`config.mk`:
```
export PLATFORM = ihp-sg13g2
export DESIGN_NAME = fifo_sync_param
export DESIGN_NICKNAME = d
export VERILOG_FILES = /design/src/rtl/fifo_sync_param.sv
export SDC_FILE = /design/constraint.sdc
export NUM_CORES = 1
export LEC_CHECK = 0
export ABC_AREA = 1
export BUFFER_PORTS_ARGS = -buffer_cell sg13g2_buf_4
export CORE_MARGIN = 17
export CORE_UTILIZATION = 57
export DETAILED_ROUTE_END_ITERATION = 16
export PLACE_DENSITY = 0.81
export RECOVER_POWER = 50
export SYNTH_ARGS = -nofsm -noshare
export SYNTH_HDL_FRONTEND = slang
export SYNTH_SLANG_ARGS = --single-unit
```
`constraint.sdc`:
```
create_clock -name clk_i -period 1.5 [get_ports clk_i]
set_clock_uncertainty 0.2 [all_clocks]
set_input_delay 0.15 -clock clk_i [delete_from_list [all_inputs] [get_ports clk_i]]
set_output_delay 0.15 -clock clk_i [all_outputs]
set_load 0.02 [all_outputs]
```
`src/rtl/fifo_sync_param.sv`:
```
`default_nettype none
// ============================================================================
// Module   : fifo_sync_param
// Brief    : Single-clock FIFO with registered read data, occupancy level,
//            registered threshold flags and sticky overflow/underflow flags.
// Revision : 1.0 - initial release
// ============================================================================
module fifo_sync_param #(
    parameter int WIDTH    = 8,
    parameter int DEPTH    = 4,
    parameter int AF_LEVEL = DEPTH - 1,
    parameter int AE_LEVEL = 1
) (
    input  logic                       clk_i,
    input  logic                       rst_i,
    input  logic                       write,
    input  logic [WIDTH-1:0]           write_d,
    input  logic                       read,
    output logic [WIDTH-1:0]           read_d,
    output logic                       empty,
    output logic                       full,
    output logic                       almost_full,
    output logic                       almost_empty,
    output logic [$clog2(DEPTH):0]     level,
    output logic                       overflow,
    output logic                       underflow,
    input  logic                       clr_err
);

    localparam int c_AW = $clog2(DEPTH);
    localparam int c_LW = c_AW + 1;

    localparam logic [c_LW-1:0] c_DEPTH = c_LW'(DEPTH);
    localparam logic [c_LW-1:0] c_AF    = c_LW'(AF_LEVEL);
    localparam logic [c_LW-1:0] c_AE    = c_LW'(AE_LEVEL);
    localparam logic [c_LW-1:0] c_ONE   = c_LW'(1);

    logic [WIDTH-1:0] r_mem [DEPTH];
    logic [c_AW-1:0]  r_wr_ptr;
    logic [c_AW-1:0]  r_rd_ptr;
    logic [c_LW-1:0]  r_level;
    logic [WIDTH-1:0] r_read_d;
    logic             r_empty;
    logic             r_full;
    logic             r_almost_full;
    logic             r_almost_empty;
    logic             r_overflow;
    logic             r_underflow;

    logic             w_rd_acc;
    logic             w_wr_acc;
    logic             w_ovf_set;
    logic             w_unf_set;
    logic [c_LW-1:0]  w_level_nxt;

    // A write into a full FIFO is only accepted when a read frees a slot in
    // the same cycle; reads never bypass from the write port.
    assign w_rd_acc  = read && (r_level != '0);
    assign w_wr_acc  = write && ((r_level != c_DEPTH) || w_rd_acc);
    assign w_ovf_set = write && !w_wr_acc;
    assign w_unf_set = read && (r_level == '0);

    always_comb begin
        w_level_nxt = r_level;
        if (w_wr_acc && !w_rd_acc) begin
            w_level_nxt = r_level + c_ONE;
        end else if (w_rd_acc && !w_wr_acc) begin
            w_level_nxt = r_level - c_ONE;
        end
    end

    always_ff @(posedge clk_i) begin
        if (!rst_i && w_wr_acc) begin
            r_mem[r_wr_ptr] <= write_d;
        end
    end

    always_ff @(posedge clk_i) begin
        if (rst_i) begin
            r_wr_ptr       <= '0;
            r_rd_ptr       <= '0;
            r_level        <= '0;
            r_read_d       <= '0;
            r_empty        <= 1'b1;
            r_full         <= 1'b0;
            r_almost_full  <= (c_AF == '0);
            r_almost_empty <= 1'b1;
            r_overflow     <= 1'b0;
            r_underflow    <= 1'b0;
        end else begin
            if (w_wr_acc) begin
                r_wr_ptr <= r_wr_ptr + 1'b1;
            end
            if (w_rd_acc) begin
                r_read_d <= r_mem[r_rd_ptr];
                r_rd_ptr <= r_rd_ptr + 1'b1;
            end
            r_level        <= w_level_nxt;
            r_empty        <= (w_level_nxt == '0);
            r_full         <= (w_level_nxt == c_DEPTH);
            r_almost_full  <= (w_level_nxt >= c_AF);
            r_almost_empty <= (w_level_nxt <= c_AE);
            // Set has priority over clear.
            r_overflow     <= w_ovf_set || (r_overflow && !clr_err);
            r_underflow    <= w_unf_set || (r_underflow && !clr_err);
        end
    end

    assign read_d       = r_read_d;
    assign level        = r_level;
    assign empty        = r_empty;
    assign full         = r_full;
    assign almost_full  = r_almost_full;
    assign almost_empty = r_almost_empty;
    assign overflow     = r_overflow;
    assign underflow    = r_underflow;

endmodule
`default_nettype wire
```
==> qor.yml, run 1 <==
outcome: "finished clean"
gp_congestion: 0.455
synth.most_common_cell: "dfrbpq_1"
rsz0062_at_grt: "false"
htree_num_levels: 3
synth_area_leaders: "dfrbpq_1, o21ai_1, nand2_1"
yosysSeqAreaShare: 0.586
grt_pass1_wl_mm: 12.4
via_per_inst: 5.33
fin_crit_sh: 0.948
first_iter_violations: 147
max_freq_mhz: 703
antenna_found_initial: 0
die_x_um: 122
coreArea_um2: 7300
rrSetupSlack_ns: 0.13
tightest_slew_ns: 0.209
path_clk_slew_ns: 0.05
multiInputGateArea_um2: 1520
path_class: "in2reg"
grt_max_degree: 9
pwr-share-seq: 0.696
synth_seq_cells: 53
die_height_um: 122
synth_common_cells: "dfrbpq_1, o21ai_1, nand2_1, inv_1, a21oi_1"
hold_viol: 0
post-route-drc-count: 0
synthCells: 262
start_kind: "input port"
r2r-end: "r_mem[0][4]"
cts_tree: "done"
n_antenna_cell: 0
ys_warn_count: 1
slew_violations: 0
cts_sinks: 53
p_clk_frac: 0.155
power.net_switching_uw: 665
synth_cell_types: 23
taps: 0
wl_metal4_um: 226
hold_depth: 3
rows: 22
cap_violations: 0
dr.pass1.iters: 4
initial_core_util: 0.607
hp-start: "rst_i"
min_path_type: "in2reg"
die_area_um2: 14900
hpwl_mm: 5.93
num_io_pins: 30
swShare: 0.198
cts-root-buf: "buf_4"
io_buffers: 29
r2r-start: "level[2]"
hold_end: "underflow"
tns_ns: 0
drv_fanout: 0
fin_nets: 392
combPwrFrac: 0.149
powerDensity_nw_per_um2: 605
cp.required_ns: 1.41
wire_per_inst_um: 20.8
grt_usage: 0.0752
yosysTopAreaCellShare: 0.586
seqCellArea_um2: 2600
setup_viol: 0
synth.avg_cell_area_um2: 16.9
grt_pass1_vias: 2022
wl_metal3_mm: 3.25
crit_fanout: 4
p_leak_nw: 134
synth_area_leader_cell: "dfrbpq_1"
areaGrowthSynthToFinish_pct: 24.9
hold_slack_ns: 0.0495
metal2_length_mm: 4.45
grt_overflow_total: 0
relSlewSlack: 0.917
post-route-min-period_ns: 1.42
p_int_mw: 2.69
synth-main-ff-cell: "dfrbpq_1"
drive_gt1_frac: 0.100
syn_area_um2: 4430
fillers: 353
ant_nets: 0
clock_path_buffers: 2
cp-end-kind: "register"
vias: 2025
clk_latency_ns: 0.23
routed_wl_mm: 7.92
r2r_cells: 8
vdd_drop_max_mv: 5.38
crit_arrival_ns: 1.33
cts_made_buffers: 9
==> power by group through the flow <==
| stage | sequential, mW | clock [mW] | combinational, mW |
|---|---|---|---|
| after CTS | 2.34 | 0.534 | 0.523 |
| after global routing | 2.35 | 0.575 | 0.557 |
| after floorplan | 2.36 | 0 | 0.304 |
| after global placement | 2.36 | 0 | 0.477 |
| final | 2.34 | 0.519 | 0.499 |
| after detailed placement | 2.36 | 0 | 0.497 |
==> registers in the layout (all words and copies together) (netlist names) <==
register / cells
read_d: 8
almost_empty: 1
r_rd_ptr: 2
underflow: 1
empty: 1
full: 1
almost_full: 1
overflow: 1
r_wr_ptr: 2
r_mem: 32
level: 3
==> worst max-delay path, cell delays in order <==
cell and delay, ns:
dlygate4sd3_1 0.35, buf_4 0.10, inv_1 0.05, a21oi_1 0.11
nand3_1 0.16, nand2_1 0.07, xnor2_1 0.16, nand2_1 0.10
nor2_1 0.07
==> kinds of logic (layout without fill, tap and decap cells) <==
family          after synthesis  in the layout  synth area share
other cells                   1             53           0.00164
compound gates               71             71             0.151
mux                           8              8            0.0327
simple gates                 84             84             0.155
flops                        53             53             0.586
buf+inv                      44            110            0.0708
xor+xnor                      1              1           0.00327
==> layout make-up <==
class	instances	area share
tie cells	53	0.0694
clock buffers	9	0.0236
inverters	31	0.0311
multi-input cells	164	0.275
repair buffers	67	0.129
clock inverters	3	0.00295
flip-flops and latches	53	0.469
==> how the worst max path moves through the flow <==
stage	startpoint	end	slack, ns	depth (start not counted)
CTS	read	r_mem[0][4]	0.02	9
detailed placement	level[2]	r_mem[0][4]	0.13	8
floorplan	level[0]	r_mem[0][0]	0.22	8
global placement	level[2]	r_mem[0][6]	0.18	9
global route	write	full	0.004	9
finish	write	full	0.08	9
==> metal layers <==
metal,part of all wire,global-route usage
Metal2,0.56,0.199
Metal3,0.41,0.112
Metal4,0.029,0
Metal5,0,0
==> metrics by stage <==
step,utilization,total power [mW],setup slack (ns),instances,instance area (um^2)
5_1_grt,0.758,3.49,0.00379,380,5540
6_report,0.758,3.35,0.0783,380,5540
3_3_place_gp,0.720,2.83,0.180,350,5260
4_1_cts,0.767,3.39,0.0158,374,5600
3_5_place_dp,0.720,2.86,0.135,350,5260
2_1_floorplan,-,2.67,0.220,314,4810
==> repair_timing <==
action,4_1_cts,5_1_grt
endpoints found under the setup margin,0,29
hold buffers,12,0
resized for setup,0,5
hold endpoints to repair,33,0
setup buffers,0,6
==> placed cells by master, fill, tap and decap left out, drive strengths merged, types with 6 or more instances in the layout <==
cell	instances
a21oi	18
a22oi	10
buf	64
dfrbpq	53
dlygate4sd3	11
inv	34
mux2	8
nand2	43
nand2b	8
nand3	9
nor2	16
nor3	6
o21ai	43
tiehi	53
(Power assumes the default switching activity.)
==> run 2, diff against run 1 <==
GPL_TIMING_DRIVEN = 0   (was not set)
PLACE_DENSITY = 0.78   (was 0.81)
SKIP_CTS_REPAIR_TIMING = 1   (was not set)
==> qor.yml, run 2 (same netlist as run 1, synthesis figures left out) <==
io_buffers: 28  # -3.4%
crit_fanout: 8  # +4
n_antenna_cell: 0  # unchanged
multiInputGateArea_um2: 1530  # +0.24%
clock_path_buffers: 2  # unchanged
largest_reg_flops: 32  # unchanged
seqCellArea_um2: 2600  # +0.21%
hold_viol: 0  # unchanged
grt_max_degree: 9  # unchanged
grt_pass1_wl_mm: 12.0  # -2.8%
die_area_um2: 14900  # unchanged
grt_overflow_total: 0  # unchanged
cp.required_ns: 1.41  # about the same
swShare: 0.198  # about the same
slowest_stage: "buf_1"
path_class: "reg2reg"
tightest_slew_ns: 0.196  # -0.0132 ns
cts_tree: "done"
cp-end-kind: "register"
fin_nets: 394  # +0.51%
drive_gt1_frac: 0.136  # +0.0361
routed_wl_mm: 7.97  # +0.56%
setup_viol: 0  # unchanged
clk_latency_ns: 0.24  # about the same
p_int_mw: 2.70  # +0.48%
fin_crit_sh: 0.968  # +0.0199
first_iter_violations: 112  # -24%
outcome: "finished clean"
r2r_cells: 7  # -1
gp_congestion: 0.455  # about the same
finalPower_mw: 3.37  # +0.49%
slowest_delay_ns: 0.20  # -0.15 ns
p_clk_frac: 0.155  # about the same
vias: 2073  # +2.4%
slew_violations: 0  # unchanged
die_height_um: 122  # unchanged
max_freq_mhz: 689  # -2.1%
post-route-min-period_ns: 1.45  # +0.0298 ns
startpoint: "r_rd_ptr[0]"
final_cell_mix: "tiehi, dfrbpq_1, o21ai_1"
largest_register: "r_mem"
wire_per_inst_um: 20.9  # about the same
pwr-share-seq: 0.693  # -0.003
crit_end: "read_d[7]"
rows: 22  # unchanged
powerDensity_nw_per_um2: 600  # -0.87%
relSlewSlack: 0.922  # +0.00527
start_kind: "register"
htree_num_levels: 3  # unchanged
ant_nets: 0  # unchanged
initial_core_util: 0.607  # unchanged
final_common_cell: "tiehi"
path_clk_slew_ns: 0.05  # about the same
taps: 0  # unchanged
num_io_pins: 30  # unchanged
rrSetupSlack_ns: 0.05  # -0.08 ns
min_path_type: "in2reg"
r2r-start: "r_rd_ptr[0]"
cts_sinks: 53  # unchanged
p_leak_nw: 142  # +5.5%
grt_usage: 0.0750  # -0.000140
hold_depth: 5  # +2
path_cells: "buf_2 > buf_2 > buf_1 > buf_1 > mux2_1 > a22oi_1 > a21oi_1"
vdd_drop_max_mv: 9.06  # +69%
crit_arrival_ns: 1.36  # +0.03 ns
combPwrFrac: 0.151  # +0.002
cts-root-buf: "buf_4"
cap_violations: 0  # unchanged
via_per_inst: 5.43  # +1.8%
tns_ns: 0  # unchanged
power.net_switching_uw: 669  # +0.55%
die_x_um: 122  # unchanged
hpwl_mm: 6.06  # +2.2%
grt_pass1_vias: 1940  # -4.1%
cts_made_buffers: 9  # unchanged
drv_fanout: 0  # unchanged
fin_util: 0.769  # +0.0104
dr.pass1.iters: 4  # unchanged
areaGrowthSynthToFinish_pct: 26.6
coreArea_um2: 7300  # unchanged
fillers: 307  # -13%
post-route-drc-count: 0  # unchanged
r2r-end: "read_d[7]"
antenna_found_initial: 0  # unchanged
==> run 2: cell types whose count changed in the layout (fill, tap and decap cells not counted) <==
cell,previous run,this run
dfrbpq_1,53,50
buf_8,1,0
nand2_2,4,5
buf_4,23,30
buf_2,2,6
dlygate4sd2_1,1,0
nand2_1,39,38
dlygate4sd3_1,11,13
dfrbpq_2,0,3
buf_1,38,29
==> run 2: final cells by class <==
class / count / area share
Sequential cell: 53 / 0.463
Inverter: 31 / 0.0307
Clock inverter: 3 / 0.00291
Tie cell: 53 / 0.0685
Clock buffer: 9 / 0.0233
Multi-Input combinational cell: 164 / 0.272
Timing Repair Buffer: 56 / 0.114
Buffer: 13 / 0.0252
==> run 2: worst min path at each step <==
stage,start,end,slack (ns)
floorplan,r_mem[3][0],r_mem[3][0],0.07
global placement,r_mem[3][4],r_mem[3][4],0.08
detailed placement,r_mem[3][5],r_mem[3][5],0.08
CTS,rst_i,underflow,-0.17
global route,read,read_d[4],0.05
finish,read,read_d[4],0.04
==> run 2: power by group through the flow <==
stage               registers, mW  clock network [mW]  logic (mW)
floorplan                    2.36                   0       0.304
global placement             2.35                   0       0.473
detailed placement           2.36                   0       0.502
CTS                          2.34               0.539       0.505
global route                 2.35               0.592       0.572
finish                       2.34               0.523       0.510
==> run 2: per-stage QoR <==
step	cells	setup WS [ns]	area, um^2	hold slack, ns
after floorplan	314	0.220	4810	0.0657
after global placement	342	0.124	5220	0.0757
after detailed placement	354	-0.0996	5310	0.0811
after CTS	366	-0.126	5450	-0.167
after global routing	382	-0.0119	5620	0.0510
final	382	0.0485	5620	0.0436
==> run 2: routing by layer <==
| layer | up-vias | routed length [um] | GRT usage |
|---|---|---|---|
| Metal5 | - | 0 | 0 |
| Metal3 | 50 | 3470 | 0.117 |
| Metal4 | 0 | 255 | 0 |
| Metal2 | 926 | 4240 | 0.192 |
| Metal1 | 1097 | - | - |
==> run 2: critical path: cells and delay by family (launching register included) <==
kind / cells / cell delay [ns]
AO/OA/AOI/OAI: 2 / 0.17
buffers and inverters: 4 / 0.57
flip-flops: 1 / 0.19
multiplexers: 1 / 0.20
==> run 3, diff against run 2 <==
==> constraint.sdc (replaced) <==
create_clock -name clk_i -period 1.5 [get_ports clk_i]
set_clock_uncertainty 0.2 [all_clocks]
set_input_delay 0.225 -clock clk_i [delete_from_list [all_inputs] [get_ports clk_i]]
set_output_delay 0.225 -clock clk_i [all_outputs]
set_load 0.02 [all_outputs]
==> qor.yml, run 3 (same netlist as run 1, synthesis figures left out) <==
outcome: "finished clean"
die_x_um: 122  # unchanged
cts-root-buf: "buf_4"
crit_arrival_ns: 1.36  # about the same
crit_fanout: 8  # unchanged
antenna_found_initial: 0  # unchanged
dp.cells: 354  # unchanged
powerDensity_nw_per_um2: 608  # +1.4%
areaGrowthSynthToFinish_pct: 25.2
slew_violations: 0  # unchanged
cts_sinks: 53  # unchanged
clock_path_buffers: 2  # unchanged
start_kind: "register"
tightest_slew_ns: 0.197  # +0.00171 ns
cp.required_ns: 1.41  # about the same
cap_violations: 0  # unchanged
grt_pass1_wl_mm: 12.0  # unchanged
place_ws_ns: -0.0996  # unchanged
max_freq_mhz: 691  # +0.32%
drive_gt1_frac: 0.177  # +0.0413
fin_crit_sh: 0.965  # -0.00311
vdd_drop_max_mv: 8.27  # -8.8%
post-route-drc-count: 0  # unchanged
clk_latency_ns: 0.23  # about the same
via_per_inst: 5.41  # -0.33%
hpwl_mm: 6.06  # unchanged
wire_per_inst_um: 21.1  # +0.99%
slowest_stage: "buf_1"
io_buffers: 28  # unchanged
fin_util: 0.760  # -0.00845
dr.pass1.iters: 4  # unchanged
final_cell_mix: "tiehi, dfrbpq_1, buf_4"
path_class: "reg2reg"
tns_ns: 0  # unchanged
first_iter_violations: 113  # +0.89%
num_io_pins: 30  # unchanged
drv_fanout: 0  # unchanged
cts_tree: "done"
coreArea_um2: 7300  # unchanged
largest_register: "r_mem"
postLayoutSetupSlackWorst_ns: 0.0532  # +0.00466 ns
grt_pass1_vias: 1940  # unchanged
ant_nets: 0  # unchanged
cp-end-kind: "register"
grt_usage: 0.0750  # unchanged
vias: 2012  # -2.9%
hold_viol: 0  # unchanged
finalNonFillerCells: 372  # -2.6%
path_cells: "buf_2 > buf_2 > buf_1 > buf_1 > mux2_1 > a22oi_1 > a21oi_1"
cts_made_buffers: 9  # unchanged
grt_max_degree: 9  # unchanged
min_path_type: "in2reg"
path_clk_slew_ns: 0.05  # about the same
die_height_um: 122  # unchanged
placed_area_um2: 5310  # unchanged
n_antenna_cell: 0  # unchanged
hold_slack_ns: 0.0191  # -0.0246 ns
setup_viol: 0  # unchanged
fin_area_um2: 5550  # -1.1%
die_area_um2: 14900  # unchanged
fin_nets: 384  # -2.5%
rows: 22  # unchanged
final_common_cell: "tiehi"
finalPower_mw: 3.38  # +0.27%
largest_reg_flops: 32  # unchanged
grt_overflow_total: 0  # unchanged
htree_num_levels: 3  # unchanged
relSlewSlack: 0.921  # about the same
taps: 0  # unchanged
routed_wl_mm: 7.83  # -1.7%
p_leak_nw: 143  # +1.1%
multiInputGateArea_um2: 1530  # unchanged
gp_congestion: 0.455  # unchanged
slowest_delay_ns: 0.20  # about the same
seqCellArea_um2: 2600  # unchanged
post-route-min-period_ns: 1.45  # -0.00466 ns
fillers: 323  # +5.2%
initial_core_util: 0.607  # unchanged
run 3: cell count changes in the layout (fill, tap and decap cells not counted):
cell,previous run,this run
buf_4,30,44
dlygate4sd3_1,13,3
buf_1,29,15
run 3: final cells by class:
cell class,instances,share of cell area
buffer,13,0.0255
clock buffer,9,0.0235
clock inverter,3,0.00294
inverter,31,0.0310
multi-input combinational,164,0.275
sequential,53,0.468
tie,53,0.0693
timing repair buffer,46,0.104
run 3: layer usage:
layer | GRT usage | routed length (um)
Metal5 | 0 | 49
Metal4 | 0 | 325
Metal2 | 0.192 | 4000
Metal3 | 0.117 | 3460
run 3: critical path, delay by kind of cell, from the launching register on:
kind / cells / cell delay (ns)
buffers and inverters: 4 / 0.57
AOI/OAI and AO/OA: 2 / 0.17
DFF: 1 / 0.19
muxes: 1 / 0.20
run 3: path summary, 6_finish.rpt:
kind	from	endpoint	slack, ns	cells past startpoint
worst max-delay path	r_rd_ptr[0]	read_d[7]	0.05	7
worst min-delay path	write_d[5]	r_mem[3][5]	0.02	3
worst max register to register	r_rd_ptr[0]	read_d[7]	0.05	7
worst min register to register	r_mem[3][0]	r_mem[3][0]	0.10	2
run 3: report_power, final:
group	internal, mW	switching [mW]
registers	2.25	0.0898
clock network	0.227	0.293
logic	0.239	0.281
total	2.72	0.663
